This run uses the ASAP7 PDK with modified .lib files. The gates' delay, capacitance and power values were changed, so the results differ from those of the original ASAP7. The other PDK files (.lef, .gds, wire RC) are unchanged.

## config.mk

```make
export PLATFORM = asap7
export DESIGN_NAME = traffic_phase_sched_flat
export DESIGN_NICKNAME = d
export VERILOG_FILES = /design/src/rtl/traffic_phase_sched_if.sv /design/src/rtl/traffic_phase_sched.sv /design/src/flat_wrapper.sv
export SDC_FILE = /design/constraint.sdc
export NUM_CORES = 1
export LEC_CHECK = 0
export ABC_AREA = 1
export BUFFER_PORTS_ARGS = -buffer_cell BUFx4_ASAP7_75t_R
export CORE_ASPECT_RATIO = 1.2
export CORE_UTILIZATION = 42
export CORNER = TC
export CTS_BUF_LIST = BUFx4_ASAP7_75t_R BUFx8_ASAP7_75t_R
export DETAILED_ROUTE_END_ITERATION = 10
export PLACE_DENSITY = 0.69
export SLEW_MARGIN = 20
export SYNTH_ARGS = -nofsm -noshare
export SYNTH_HDL_FRONTEND = slang
export SYNTH_SLANG_ARGS = --single-unit
export TC_NLDM_LIB_FILES = /design/modified/asap7sc7p5t_AO_RVT_TT_nldm_211120.lib /design/modified/asap7sc7p5t_INVBUF_RVT_TT_nldm_220122.lib /design/modified/asap7sc7p5t_OA_RVT_TT_nldm_211120.lib /design/modified/asap7sc7p5t_SIMPLE_RVT_TT_nldm_211120.lib /design/modified/asap7sc7p5t_SEQ_RVT_TT_nldm_220123.lib
```

## constraint.sdc

```tcl
# times in ps, capacitances in fF
create_clock -name clk -period 910 [get_ports clk]
set_clock_uncertainty 20 [all_clocks]
set_input_delay 45.5 -clock clk [delete_from_list [all_inputs] [get_ports clk]]
set_output_delay 45.5 -clock clk [all_outputs]
set_load 0.5 [all_outputs]
```

## src/rtl/traffic_phase_sched_if.sv

```systemverilog
// ============================================================================
// Module      : traffic_phase_sched_if
// Description : Signal bundle between the intersection phase scheduler and
//               its environment (tick strobe, vehicle sensors, lamp codes,
//               phase number, green-start pulse, optional pedestrian pair).
//   master : drives tick, ta, tb (and ped_req); observes the outputs
//   slave  : the scheduler itself
//   Optional feature macro: PED_WALK_EN adds ped_req / walk.
// Revision    : 1.0  initial release
// ============================================================================
`default_nettype none

interface traffic_phase_sched_if;
  logic       tick;
  logic       ta;
  logic       tb;
  logic [1:0] sa;
  logic [1:0] sb;
  logic [2:0] phase;
  logic       green_start;
`ifdef PED_WALK_EN
  logic       ped_req;
  logic       walk;
`endif

  modport master (
    output tick, ta, tb,
    input  sa, sb, phase, green_start
`ifdef PED_WALK_EN
    , output ped_req
    , input  walk
`endif
  );

  modport slave (
    input  tick, ta, tb,
    output sa, sb, phase, green_start
`ifdef PED_WALK_EN
    , input  ped_req
    , output walk
`endif
  );
endinterface

`default_nettype wire

```

## src/rtl/traffic_phase_sched.sv

```systemverilog
// ============================================================================
// Module      : traffic_phase_sched
// Description : Demand-driven green/yellow/all-red phase scheduler for a
//               two-road intersection. All timing is counted in tick strobes.
//   clk    in  clock
//   reset  in  asynchronous, active-high reset
//   bus    traffic_phase_sched_if.slave:
//            tick, ta, tb (in)          timing strobe and vehicle sensors
//            sa, sb (out)               lamp codes r=00 y=01 g=10
//            phase (out)                state encoding
//            green_start (out)          1-clk pulse on green entry
//            ped_req (in), walk (out)   only with PED_WALK_EN
//   Optional feature macro: PED_WALK_EN (pedestrian walk phase).
// Revision    : 1.0  initial release
// ============================================================================
`default_nettype none

module traffic_phase_sched #(
  parameter int CNT_W     = 8,
  parameter int MIN_GREEN = 5,
  parameter int MAX_GREEN = 20,
  parameter int YELLOW_T  = 3,
  parameter int ALLRED_T  = 1
`ifdef PED_WALK_EN
  , parameter int WALK_T  = 4
`endif
) (
  input  wire logic             clk,
  input  wire logic             reset,
  traffic_phase_sched_if.slave  bus
);

  localparam logic [1:0] c_lamp_r = 2'b00;
  localparam logic [1:0] c_lamp_y = 2'b01;
  localparam logic [1:0] c_lamp_g = 2'b10;

  // Timer compare points are "last tick of the interval" values.
  localparam logic [CNT_W-1:0] c_min_last = CNT_W'(MIN_GREEN - 1);
  localparam logic [CNT_W-1:0] c_max_last = CNT_W'(MAX_GREEN - 1);
  localparam logic [CNT_W-1:0] c_yel_last = CNT_W'(YELLOW_T - 1);
  localparam logic [CNT_W-1:0] c_clr_last = CNT_W'(ALLRED_T - 1);
  localparam logic [CNT_W-1:0] c_cnt_sat  = CNT_W'(MAX_GREEN - 1);
`ifdef PED_WALK_EN
  localparam logic [CNT_W-1:0] c_wlk_last = CNT_W'(WALK_T - 1);
`endif

`ifdef PED_WALK_EN
  typedef enum logic [2:0] {
    A_GRN = 3'd0, A_YEL = 3'd1, A_CLR = 3'd2,
    B_GRN = 3'd3, B_YEL = 3'd4, B_CLR = 3'd5,
    WALK  = 3'd6
  } state_t;
`else
  typedef enum logic [2:0] {
    A_GRN = 3'd0, A_YEL = 3'd1, A_CLR = 3'd2,
    B_GRN = 3'd3, B_YEL = 3'd4, B_CLR = 3'd5
  } state_t;
`endif

  state_t           r_state;
  state_t           w_next;
  logic [CNT_W-1:0] r_cnt;
  logic             r_green_start;
  logic             w_ped_dem;

`ifdef PED_WALK_EN
  logic r_ped_pend;
  logic r_from_a;     // WALK was entered from A_CLR, so it hands over to B

  assign w_ped_dem = r_ped_pend;
`else
  assign w_ped_dem = 1'b0;
`endif

  // --------------------------------------------------------------------------
  // Next-state decision. Only consulted on a tick; uses the registered timer.
  // A pending pedestrian ends a green as soon as min-green is met, regardless
  // of demand on the serving road.
  // --------------------------------------------------------------------------
  always_comb begin
    w_next = r_state;
    case (r_state)
      A_GRN: begin
        if (r_cnt >= c_min_last &&
            (w_ped_dem || (bus.tb && (!bus.ta || r_cnt >= c_max_last))))
          w_next = A_YEL;
      end
      A_YEL: begin
        if (r_cnt == c_yel_last) w_next = A_CLR;
      end
      A_CLR: begin
        if (r_cnt == c_clr_last) begin
`ifdef PED_WALK_EN
          w_next = r_ped_pend ? WALK : B_GRN;
`else
          w_next = B_GRN;
`endif
        end
      end
      B_GRN: begin
        if (r_cnt >= c_min_last &&
            (w_ped_dem || (bus.ta && (!bus.tb || r_cnt >= c_max_last))))
          w_next = B_YEL;
      end
      B_YEL: begin
        if (r_cnt == c_yel_last) w_next = B_CLR;
      end
      B_CLR: begin
        if (r_cnt == c_clr_last) begin
`ifdef PED_WALK_EN
          w_next = r_ped_pend ? WALK : A_GRN;
`else
          w_next = A_GRN;
`endif
        end
      end
`ifdef PED_WALK_EN
      WALK: begin
        if (r_cnt == c_wlk_last) w_next = r_from_a ? B_GRN : A_GRN;
      end
`endif
      // Unreachable encodings recover through an all-red clearance.
      default: w_next = A_CLR;
    endcase
  end

  // --------------------------------------------------------------------------
  // State, phase timer and green-start pulse.
  // --------------------------------------------------------------------------
  always_ff @(posedge clk or posedge reset) begin
    if (reset) begin
      r_state       <= A_GRN;
      r_cnt         <= '0;
      r_green_start <= 1'b0;
    end else begin
      r_green_start <= 1'b0;
      if (bus.tick) begin
        if (w_next != r_state) begin
          r_state       <= w_next;
          r_cnt         <= '0;
          r_green_start <= (w_next == A_GRN) || (w_next == B_GRN);
        end else if (r_cnt != c_cnt_sat) begin
          r_cnt <= r_cnt + 1'b1;
        end
      end
    end
  end

`ifdef PED_WALK_EN
  // The request latch clears only on the edge that enters WALK; a press
  // during WALK itself is kept for the next cycle of phases.
  always_ff @(posedge clk or posedge reset) begin
    if (reset) begin
      r_ped_pend <= 1'b0;
      r_from_a   <= 1'b0;
    end else begin
      if (bus.tick && w_next == WALK && r_state != WALK) begin
        r_ped_pend <= 1'b0;
        r_from_a   <= (r_state == A_CLR);
      end else if (bus.ped_req) begin
        r_ped_pend <= 1'b1;
      end
    end
  end

  assign bus.walk = (r_state == WALK);
`endif

  // --------------------------------------------------------------------------
  // Moore lamp decode straight from the state register.
  // --------------------------------------------------------------------------
  always_comb begin
    bus.sa = c_lamp_r;
    bus.sb = c_lamp_r;
    case (r_state)
      A_GRN:   bus.sa = c_lamp_g;
      A_YEL:   bus.sa = c_lamp_y;
      B_GRN:   bus.sb = c_lamp_g;
      B_YEL:   bus.sb = c_lamp_y;
      default: ;
    endcase
  end

  assign bus.phase       = r_state;
  assign bus.green_start = r_green_start;

endmodule

`default_nettype wire

```

## src/flat_wrapper.sv

```systemverilog
// flat-port wrapper written by rule: the top's interface ports become plain ports
module traffic_phase_sched_flat 
#(
  parameter int CNT_W     = 8,
  parameter int MIN_GREEN = 5,
  parameter int MAX_GREEN = 20,
  parameter int YELLOW_T  = 3,
  parameter int ALLRED_T  = 1

)
  (clk, reset, bus_tick, bus_ta, bus_tb, bus_sa, bus_sb, bus_phase, bus_green_start);
  traffic_phase_sched_if bus_i ();
  input  wire logic clk;
  input  wire logic reset;
  input wire logic [$bits(bus_i.tick)-1:0] bus_tick;
  input wire logic [$bits(bus_i.ta)-1:0] bus_ta;
  input wire logic [$bits(bus_i.tb)-1:0] bus_tb;
  output wire logic [$bits(bus_i.sa)-1:0] bus_sa;
  output wire logic [$bits(bus_i.sb)-1:0] bus_sb;
  output wire logic [$bits(bus_i.phase)-1:0] bus_phase;
  output wire logic [$bits(bus_i.green_start)-1:0] bus_green_start;
  assign bus_i.tick = bus_tick;
  assign bus_i.ta = bus_ta;
  assign bus_i.tb = bus_tb;
  assign bus_sa = bus_i.sa;
  assign bus_sb = bus_i.sb;
  assign bus_phase = bus_i.phase;
  assign bus_green_start = bus_i.green_start;
  traffic_phase_sched #(.CNT_W(CNT_W), .MIN_GREEN(MIN_GREEN), .MAX_GREEN(MAX_GREEN), .YELLOW_T(YELLOW_T), .ALLRED_T(ALLRED_T)) u_core (.clk(clk), .reset(reset), .bus(bus_i));
endmodule
```

## asap7_excerpts/config.mk

```make
# Some lines of asap7/config.mk
# The design's config.mk overrides what is set with ?=.
export DONT_USE_CELLS          = *x1p*_ASAP7* *xp*_ASAP7*
export DONT_USE_CELLS          += SDF* ICG*
export PLACE_DENSITY ?= 0.60
export MIN_ROUTING_LAYER       ?= M2
export MIN_CLK_ROUTING_LAYER   ?= M4
export MAX_ROUTING_LAYER       ?= M7
```

## asap7_excerpts/tech.lef

```lef
# Some lines of asap7/lef/asap7_tech_1x_201209.lef
LAYER M2
  TYPE ROUTING ;
  DIRECTION HORIZONTAL ;
  WIDTH 0.018 ;
  PITCH 0.045 0.036 ;
END M2
LAYER M3
  TYPE ROUTING ;
  DIRECTION VERTICAL ;
  PITCH 0.036 ;
  WIDTH 0.018 ;
END M3
LAYER M4
  TYPE ROUTING ;
  DIRECTION HORIZONTAL ;
  PITCH 0.048 ;
  WIDTH 0.024 ;
END M4
LAYER M5
  TYPE ROUTING ;
  DIRECTION VERTICAL ;
  PITCH 0.048 ;
  WIDTH 0.024 ;
END M5
LAYER M6
  TYPE ROUTING ;
  DIRECTION HORIZONTAL ;
  PITCH 0.064 ;
  WIDTH 0.032 ;
END M6
LAYER M7
  TYPE ROUTING ;
  DIRECTION VERTICAL ;
  PITCH 0.064 ;
  WIDTH 0.032 ;
  TYPE ROUTING ;
  DIRECTION VERTICAL ;
END M7
# Some lines of asap7/lef/asap7sc7p5t_28_R_1x_220121a.lef
SITE asap7sc7p5t
  CLASS CORE ;
  SIZE 0.054 BY 0.270 ;
END asap7sc7p5t
```

## asap7_excerpts/setRC.tcl

```tcl
# Some lines of asap7/setRC.tcl
# kohm/um and fF/um, for estimates until the routed wires are extracted.
set_layer_rc -layer M2 -resistance 4.62311E-02 -capacitance 1.84542E-01
set_layer_rc -layer M3 -resistance 3.63251E-02 -capacitance 1.53955E-01
set_layer_rc -layer M4 -resistance 2.03083E-02 -capacitance 1.89434E-01
set_layer_rc -layer M5 -resistance 1.93005E-02 -capacitance 1.71593E-01
set_layer_rc -layer M6 -resistance 1.18619E-02 -capacitance 1.76146E-01
set_layer_rc -layer M7 -resistance 1.25311E-02 -capacitance 1.47030E-01
set_wire_rc -signal -resistance 3.23151E-02 -capacitance 1.73323E-01
set_wire_rc -clock -resistance 5.13971E-02 -capacitance 1.44549E-01
```

## asap7_excerpts/modified/cells.lib

```liberty
/* modified .lib (not the original values) */
/* Excerpt of the modified library that the flow read. It holds, for a selection of cell families,
   the type with the most instances after synthesis. It also covers part of the worst setup path
   after layout. Delay tables are given for some arcs of that path, cut to the rows and columns near
   its slews and loads. The other tables are samples, cut to their first index points. Units and
   nominal conditions, the same in each file, are given once. Other cells, attributes and tables are
   omitted. */
/* /design/modified/asap7sc7p5t_AO_RVT_TT_nldm_211120.lib (modified) */
library (asap7sc7p5t_AO_RVT_TT_nldm_211120) {
  delay_model : table_lookup;
  capacitive_load_unit (1,ff);
  leakage_power_unit : "1pW";
  time_unit : "1ps";
  voltage_unit : "1V";
  input_threshold_pct_fall : 50;
  input_threshold_pct_rise : 50;
  nom_voltage : 0.7;
  output_threshold_pct_fall : 50;
  output_threshold_pct_rise : 50;
  slew_lower_threshold_pct_fall : 10;
  slew_lower_threshold_pct_rise : 10;
  slew_upper_threshold_pct_fall : 90;
  slew_upper_threshold_pct_rise : 90;
  lu_table_template (delay_template_7x7_x1) {
    variable_1 : input_net_transition;
    variable_2 : total_output_net_capacitance;
  }
  power_lut_template (power_template_7x7_x1) {
    variable_1 : input_transition_time;
    variable_2 : total_output_net_capacitance;
  }
  cell (AOI21x1_ASAP7_75t_R) {
    area : 0.11664;
    leakage_power () {
      value : 205.674;
    }
    pin (Y) {
      direction : output;
      function : "(!A1 * !B) + (!A2 * !B)";
      timing () {
        related_pin : "A2";
        timing_sense : negative_unate;
        timing_type : combinational;
        cell_rise (delay_template_7x7_x1) {
          index_1 ("20, 40, 80");
          index_2 ("2.88, 5.76");
          values ( \
            "23.0454, 34.3346", \
            "28.1172, 39.714", \
            "35.8009, 49.453" \
          );
        }
      }
      internal_power () {
        related_pin : "B";
        when : "(!A1 * !A2)";
        rise_power (power_template_7x7_x1) {
          index_1 ("5, 10");
          index_2 ("0.36, 0.72, 1.44");
          values ( \
            "0.43629, 0.443079, 0.451362", \
            "0.426409, 0.434852, 0.442491" \
          );
        }
      }
    }
    pin (A1) {
      direction : input;
      capacitance : 0.767639;
    }
    pin (A2) {
      direction : input;
      capacitance : 0.664669;
    }
    pin (B) {
      direction : input;
      capacitance : 0.782715;
    }
  }
}
/* /design/modified/asap7sc7p5t_INVBUF_RVT_TT_nldm_220122.lib (modified) */
library (asap7sc7p5t_INVBUF_RVT_TT_nldm_211120) {
  lu_table_template (delay_template_7x7_x1) {
    variable_1 : input_net_transition;
    variable_2 : total_output_net_capacitance;
  }
  cell (BUFx16f_ASAP7_75t_R) {
    area : 0.32076;
    leakage_power () {
      value : 1299.44;
    }
    pin (Y) {
      direction : output;
      function : "A";
      timing () {
        related_pin : "A";
        timing_sense : positive_unate;
        timing_type : combinational;
        cell_rise (delay_template_7x7_x1) {
          index_1 ("5, 10");
          index_2 ("11.52, 23.04");
          values ( \
            "24.7386, 29.6304", \
            "26.9757, 31.765" \
          );
        }
      }
    }
    pin (A) {
      direction : input;
      capacitance : 1.61589;
    }
  }
  cell (INVx1_ASAP7_75t_R) {
    area : 0.04374;
    leakage_power () {
      value : 68.0412;
    }
    pin (Y) {
      direction : output;
      function : "!A";
      timing () {
        related_pin : "A";
        timing_sense : negative_unate;
        timing_type : combinational;
        cell_rise (delay_template_7x7_x1) {
          index_1 ("5, 10");
          index_2 ("0.72, 1.44, 2.88");
          values ( \
            "9.11744, 12.9905, 20.5597", \
            "11.4832, 15.333, 22.853" \
          );
        }
      }
    }
    pin (A) {
      direction : input;
      capacitance : 0.471145;
    }
  }
}
/* /design/modified/asap7sc7p5t_OA_RVT_TT_nldm_211120.lib (modified) */
library (asap7sc7p5t_OA_RVT_TT_nldm_211120) {
  lu_table_template (delay_template_7x7_x1) {
    variable_1 : input_net_transition;
    variable_2 : total_output_net_capacitance;
  }
  cell (OAI21x1_ASAP7_75t_R) {
    area : 0.11664;
    leakage_power () {
      value : 253.554;
    }
    pin (Y) {
      direction : output;
      function : "(!A1 * !A2) + (!B)";
      timing () {
        related_pin : "A1";
        timing_sense : negative_unate;
        timing_type : combinational;
        cell_rise (delay_template_7x7_x1) {
          index_1 ("5, 10");
          index_2 ("0.72, 1.44, 2.88");
          values ( \
            "12.3979, 15.8177, 22.6046", \
            "14.2183, 17.6724, 24.5022" \
          );
        }
      }
    }
    pin (A1) {
      direction : input;
      capacitance : 0.734184;
    }
    pin (A2) {
      direction : input;
      capacitance : 0.628648;
    }
    pin (B) {
      direction : input;
      capacitance : 0.825455;
    }
  }
}
/* /design/modified/asap7sc7p5t_SIMPLE_RVT_TT_nldm_211120.lib (modified) */
library (asap7sc7p5t_SIMPLE_RVT_TT_nldm_211120) {
  lu_table_template (delay_template_7x7_x1) {
    variable_1 : input_net_transition;
    variable_2 : total_output_net_capacitance;
  }
  power_lut_template (power_template_7x7_x1) {
    variable_1 : input_transition_time;
    variable_2 : total_output_net_capacitance;
  }
  cell (NAND2x1_ASAP7_75t_R) {
    area : 0.08748;
    leakage_power () {
      value : 215.316;
    }
    pin (Y) {
      direction : output;
      function : "(!A) + (!B)";
      timing () {
        related_pin : "B";
        timing_sense : negative_unate;
        timing_type : combinational;
        cell_fall (delay_template_7x7_x1) {
          index_1 ("40, 80");
          index_2 ("1.44, 2.88, 5.76");
          values ( \
            "17.2372, 23.6304, 33.4098", \
            "21.8157, 30.6208, 43.9121" \
          );
        }
      }
      internal_power () {
        related_pin : "B";
        rise_power (power_template_7x7_x1) {
          index_1 ("5, 10");
          index_2 ("0.72, 1.44");
          values ( \
            "0.234613, 0.243946", \
            "0.225383, 0.232695" \
          );
        }
      }
    }
    pin (A) {
      direction : input;
      capacitance : 0.821852;
    }
    pin (B) {
      direction : input;
      capacitance : 0.821975;
    }
  }
  cell (NAND2x2_ASAP7_75t_R) {
    area : 0.1458;
    pin (Y) {
      direction : output;
      function : "(!A) + (!B)";
      timing () {
        related_pin : "A";
        timing_sense : negative_unate;
        timing_type : combinational;
        cell_rise (delay_template_7x7_x1) {
          index_1 ("10, 20, 40");
          index_2 ("1.44, 2.88, 5.76");
          values ( \
            "12.2415, 15.2961, 21.3078", \
            "15.959, 19.0638, 25.0266", \
            "21.6142, 25.7891, 32.7278" \
          );
        }
      }
    }
    pin (A) {
      direction : input;
      capacitance : 1.5953;
    }
    pin (B) {
      direction : input;
      capacitance : 1.6928;
    }
  }
  cell (NOR2x1_ASAP7_75t_R) {
    area : 0.08748;
    leakage_power () {
      value : 100.937;
    }
    pin (Y) {
      direction : output;
      function : "(!A * !B)";
    }
    pin (A) {
      direction : input;
      capacitance : 0.86117;
    }
    pin (B) {
      direction : input;
      capacitance : 0.874775;
    }
  }
  cell (NOR2x2_ASAP7_75t_R) {
    area : 0.1458;
    pin (Y) {
      direction : output;
      function : "(!A * !B)";
      timing () {
        related_pin : "B";
        timing_sense : negative_unate;
        timing_type : combinational;
        cell_fall (delay_template_7x7_x1) {
          index_1 ("10, 20, 40");
          index_2 ("1.44, 2.88, 5.76, 11.52");
          values ( \
            "14.5868, 18.4911, 26.2356, 41.3103", \
            "18.768, 23.7626, 31.8264, 46.8066", \
            "24.5148, 31.389, 41.8851, 58.2059" \
          );
        }
      }
    }
    pin (A) {
      direction : input;
      capacitance : 1.66048;
    }
    pin (B) {
      direction : input;
      capacitance : 1.76371;
    }
  }
  cell (OR3x1_ASAP7_75t_R) {
    area : 0.08748;
    leakage_power () {
      value : 179.791;
    }
    pin (Y) {
      direction : output;
      function : "(A) + (B) + (C)";
      timing () {
        related_pin : "A";
        timing_sense : positive_unate;
        timing_type : combinational;
        cell_rise (delay_template_7x7_x1) {
          index_1 ("5, 10, 20");
          index_2 ("0.72, 1.44, 2.88");
          values ( \
            "17.5622, 21.6018, 29.2785", \
            "19.7741, 23.8061, 31.4949", \
            "23.5691, 27.6108, 35.3082" \
          );
        }
      }
    }
    pin (A) {
      direction : input;
      capacitance : 0.467292;
    }
    pin (B) {
      direction : input;
      capacitance : 0.436919;
    }
    pin (C) {
      direction : input;
      capacitance : 0.437145;
    }
  }
  cell (TIEHIx1_ASAP7_75t_R) {
    area : 0.04374;
    leakage_power () {
      value : 1.23633;
    }
    pin (H) {
      direction : output;
      function : "1";
    }
  }
  cell (XOR2x2_ASAP7_75t_R) {
    area : 0.16038;
    leakage_power () {
      value : 358.942;
    }
    pin (Y) {
      direction : output;
      function : "(A * !B) + (!A * B)";
      timing () {
        related_pin : "A";
        timing_sense : positive_unate;
        timing_type : combinational;
        when : "!B";
        cell_rise (delay_template_7x7_x1) {
          index_1 ("5, 10, 20");
          index_2 ("1.44, 2.88");
          values ( \
            "28.8926, 33.7927", \
            "30.4057, 35.3024", \
            "33.2112, 38.0851" \
          );
        }
      }
    }
    pin (A) {
      direction : input;
      capacitance : 0.709044;
    }
    pin (B) {
      direction : input;
      capacitance : 0.748464;
    }
  }
}
/* /design/modified/asap7sc7p5t_SEQ_RVT_TT_nldm_220123.lib (modified) */
library (asap7sc7p5t_SEQ_RVT_TT_nldm_220123) {
  lu_table_template (delay_template_7x7) {
    variable_1 : input_net_transition;
    variable_2 : total_output_net_capacitance;
  }
  power_lut_template (passive_power_template_7x1) {
    variable_1 : input_transition_time;
  }
  cell (DFFASRHQNx1_ASAP7_75t_R) {
    area : 0.37908;
    leakage_power () {
      value : 605.966;
    }
    pin (QN) {
      direction : output;
      function : "IQN";
      timing () {
        related_pin : "CLK";
        timing_sense : non_unate;
        timing_type : rising_edge;
        cell_fall (delay_template_7x7) {
          index_1 ("20, 40");
          index_2 ("5.76, 11.52, 23.04");
          values ( \
            "129.464, 162.112, 220.661", \
            "138.028, 170.699, 229.203" \
          );
        }
      }
    }
    pin (CLK) {
      direction : input;
      capacitance : 0.416609;
      internal_power () {
        when : "(!D * !RESETN * !SETN * !QN)";
        rise_power (passive_power_template_7x1) {
          index_1 ("5, 10, 20");
          values ( \
            "0.296386, 0.29316, 0.287743" \
          );
        }
      }
    }
    pin (D) {
      direction : input;
      capacitance : 0.505511;
    }
    pin (RESETN) {
      direction : input;
      capacitance : 0.665811;
    }
    pin (SETN) {
      direction : input;
      capacitance : 0.971505;
    }
    ff (IQN,IQNN) {
      clear : "!SETN";
      clocked_on : "CLK";
      next_state : "!D";
      preset : "!RESETN";
    }
  }
}
```

(results with the modified .lib)
## The excerpt's cells in the synthesized netlist

Cells by type:

| cell type | count | area (sq um) |
|---|---|---|
| NAND2x1 | 40 | 3.499 |
| AOI21x1 | 18 | 2.100 |
| INVx1 | 17 | 0.744 |
| DFFASRHQNx1 | 12 | 4.549 |
| OAI21x1 | 10 | 1.166 |
| NAND2x2 | 8 | 1.166 |
| NOR2x1 | 6 | 0.525 |
| OR3x1 | 5 | 0.437 |
| XOR2x2 | 3 | 0.481 |
| NOR2x2 | 3 | 0.437 |
| BUFx16f | 1 | 0.321 |
| TIEHIx1 | 1 | 0.044 |
| other types (12) | 31 | 4.243 |
| total | 155 | 19.712 |

## Cell delays on the worst setup path of the routed design

Loads are pin plus wire capacitance. Wire resistance can move a delay away from a plain table lookup.

- Path type: flip-flop to flip-flop
- Launch clock arrival: 61.6 ps

Arcs:

| cell type | arc | edges | wire delay to the input (ps) | input transition (ps) | fanout | output load (fF) | arc delay (ps) |
|---|---|---|---|---|---|---|---|
| DFFASRHQNx1 | CLK to QN | rise to fall | 0.0 | 20.2 | 8 | 9.02 | 147.4 |
| NAND2x2 | B to Y | fall to rise | 1.1 | 122.8 | 2 | 2.43 | 35.3 |
| NOR2x2 | B to Y | rise to fall | 0.2 | 38.4 | 4 | 3.94 | 34.3 |
| NAND3x1 | B to Y | fall to rise | 0.7 | 66.3 | 2 | 1.97 | 37.8 |
| NAND2x1 | A to Y | rise to fall | 0.1 | 38.9 | 1 | 0.84 | 13.8 |
| AOI21x1 | B to Y | fall to rise | 0.1 | 15.8 | 4 | 5.50 | 32.5 |
| NAND3x2 | B to Y | rise to fall | 0.7 | 57.8 | 4 | 4.86 | 23.6 |
| AOI21x1 | A2 to Y | fall to rise | 0.6 | 28.7 | 3 | 3.13 | 26.1 |
| NAND2x1 | B to Y | rise to fall | 0.3 | 43.7 | 1 | 1.62 | 18.5 |
| NAND2x2 | A to Y | fall to rise | 0.1 | 21.9 | 1 | 0.60 | 14.6 |

- Data arrival time: 449.4 ps
- Data required time: 928.0 ps
- Slack: 478.6 ps

(results with the modified .lib)
==> impl_results.md <==
* Switching power at 67.8 uW
* CP Max Fanout at 8
* WP data arrival at 449 ps
* Unique cell type count in the Yosys netlist at 24
* CTS tree: done
* Antenna cells at 0
* FP Rows at 27
* Finished Layout Cells at 234
* Clock root buffer: BUFx4
* Sw frac at 0.459
* Die footprint at 78.4 um^2
* Cell Area, Synth at 19.7 um^2
* Post-CTS Setup Inserts at 0
* Htree depth at 1
* Final min period at 431 ps
* Hold path endpoint: u_core.bus.phase[2]
* CTS Buf Count at 3
* Max transition margin at 0.554
* Worst-margin pin slew at 143 ps
* Post-DR vias/cell at 5.33
* Total Negative Setup Slacks at 0 ps
* Clk pwr share at 0.091
* Hpwl dp at 290 um
* R2R Setup Slk at 479 ps
* Crit share post-route at 0.474
* CTS Buffer Depth at 2
* Die W at 8.25 um
* Cells after DPL at 229
* Final WL at 325 um
* Core Area at 45.3 um^2
* Cts repair resizes at 0
* Combinational power share at 0.691
* R2R depth at 9
* Share of cells above drive strength 1 at 0.267
* Clock sink total at 12
* Total congestion overflow at 0
* Syn_area_per_cell at 0.127 um^2
* Warnings, synthesis at 1
* CP endpoint kind: flop
* Multi-input logic area at 12.7 um^2
* Storage cell area at 4.55 um^2
* Fillers at 251
* Routed vias at 1,247
* Hold Path Depth at 4
* Worst r2r src: u_core.bus.phase[1]
* Total Routing Usage GR at 0.0561
* M4 GRT Util at 0.0101
* Post-synthesis sequential area ratio at 0.231
* Area Growth Syn to Fin at 15.2%
* Initial Util at 0.435
* Number of max-cap violations at 0
* Power per Cell Area at 6510 nW/um^2
* Fmax at 2320 MHz
* Min-Delay Path Class: input port to flop
* Mapped Cells at 155
* P_int at 80.0 uW
* Lkg Pwr at 30.9 nW
* Final hold slack at 0.645 ps
* Startpoint types: flop
* Critical path data required time at 928 ps
* Nets@finish at 186
* M2 GRT Util at 0.112
* Largest net degree at the start of global routing at 13
* Hold-fix buffers, CTS at 1
* Die Height at 9.50 um
* Reg power frac at 0.218
* Io pins at 13
* Initial drt markers at 3
* CP startpoint: u_core.bus.phase[1]
* RSZ-0062 raised after global routing: false
* Wire length per cell at 1.39 um
* Status: finished clean
* DRC Markers at 0
* Worst-Skew Late Latency at 62 ps
* Pins Over Slew Limit at 0
* GRT busiest layer: M3
* Crit path kind: flop to flop
* Vias in the first global route at 1,315
* First-pass GRT wire length at 558 um
* Critical R2R Capture: u_core.r_cnt[3]
* Worst Min Path Start: bus_tick
* Number of routed nets with antenna violations at 0
* GPL Wtd Cong at 0.496
* Worst-path clk slew at 20 ps
* M3 Usage GRT at 0.131
* IO Port Bufs at 12
* # setup viols final at 0
* Flops & latches, synth at 12
* Hold violation count in the final report at 0
* Worst vdd ir at 0.937 mV
* 1st-pass router iterations at 2
==> cells in the final DEF, fill, tap and decap left out <==
master       count
INVx2            7
NAND3x1          7
INVx4            1
DFFASRHQNx1     12
NAND3x2          3
OR3x1            5
NAND2x2          8
OR2x2            1
INVx5            1
OR4x1            1
OAI21x1         10
NOR2x2           3
INVx3            4
XOR2x2           3
INVx1           17
BUFx2            1
NOR2x1           6
INVx6            1
BUFx4           15
AOI21x1         18
AOI211x1         4
TIEHIx1         12
NAND2x1         40
==> how the worst max path moves through the flow <==
stage                                 end  slack, ps  cells after the start
after global placement    u_core.r_cnt[1]        487                      9
after CTS                 u_core.r_cnt[2]        477                      9
after detailed placement  u_core.r_cnt[3]        478                      9
final                     u_core.r_cnt[3]        479                      9
after global routing      u_core.r_cnt[1]        459                      9
after floorplan           u_core.r_cnt[1]        525                      9
==> synth_stat cells <==
cell type     n  area share
INVx3         4       0.015
NAND3x1       7       0.057
NAND3x2       3       0.044
TIEHIx1       1      0.0022
NAND2x2       8       0.059
NOR2x1        6       0.027
INVx5         1      0.0052
OR2x2         1      0.0044
AOI211x1      4       0.036
INVx6         1      0.0059
INVx4         1      0.0044
OR4x1         1      0.0052
INVx1        17       0.038
INVx2         6       0.018
BUFx6f        1      0.0074
DFFASRHQNx1  12        0.23
BUFx12f       1       0.013
OR3x1         5       0.022
BUFx16f       1       0.016
AOI21x1      18        0.11
XOR2x2        3       0.024
NAND2x1      40        0.18
NOR2x2        3       0.022
OAI21x1      10       0.059
==> stage by stage <==
stage          cell area [um^2]  power, mW  setup slack [ps]  utilization
6_report                   22.7      0.148               479        0.501
5_1_grt                    22.7      0.154               459        0.501
4_1_cts                    22.7      0.149               477        0.501
3_5_place_dp               22.3      0.135               478        0.492
3_3_place_gp               22.3      0.134               487        0.492
2_1_floorplan              20.2      0.124               525            -
==> logic make-up (layout without fill, tap and decap cells) <==
family                 after synthesis  after routing  synth area share
buffers and inverters               33             47             0.123
AO/OA/AOI/OAI                       32             32             0.201
flip-flops                          12             12             0.231
other                                1             12           0.00222
XOR/XNOR                             3              3            0.0244
AND/OR/NAND/NOR                     74             74             0.419
==> cell type report <==
cell class	instances	area share
Clock inverter	1	0.00257
Multi-Input combinational cell	109	0.559
Sequential cell	12	0.200
Inverter	30	0.0745
Tie cell	12	0.0231
Clock buffer	3	0.0135
Timing Repair Buffer	13	0.0572
Tap cell	54	0.0694
==> state kept, by name (all words and copies together) (netlist names) <==
signal / count
u_core.bus.green_start: 1
u_core.bus.phase: 3
u_core.r_cnt: 8
==> routing by layer <==
layer  vias to the layer above  wire length, um  share of wire
M1                         518                -              -
M2                         691              120           0.37
M3                          29              182           0.56
M4                           9               14          0.043
M5                           0                7          0.022
M6                           0                0              0
M7                           -                0              0
==> power groups by stage <==
stage	registers, mW	clock network (mW)	logic, mW
final	0.0323	0.0134	0.102
after detailed placement	0.0328	0	0.103
after global placement	0.0325	0	0.102
after global routing	0.0328	0.0141	0.108
after CTS	0.0323	0.0136	0.103
after floorplan	0.0286	0	0.0955
==> worst max-delay path, cell delays in order, from the launching register on <==
cell	delay [ps]
DFFASRHQNx1	147
NAND2x2	35
NOR2x2	34
NAND3x1	38
NAND2x1	14
AOI21x1	32
NAND3x2	24
AOI21x1	26
NAND2x1	18
NAND2x2	15
Power figures use the tool's default switching activity.
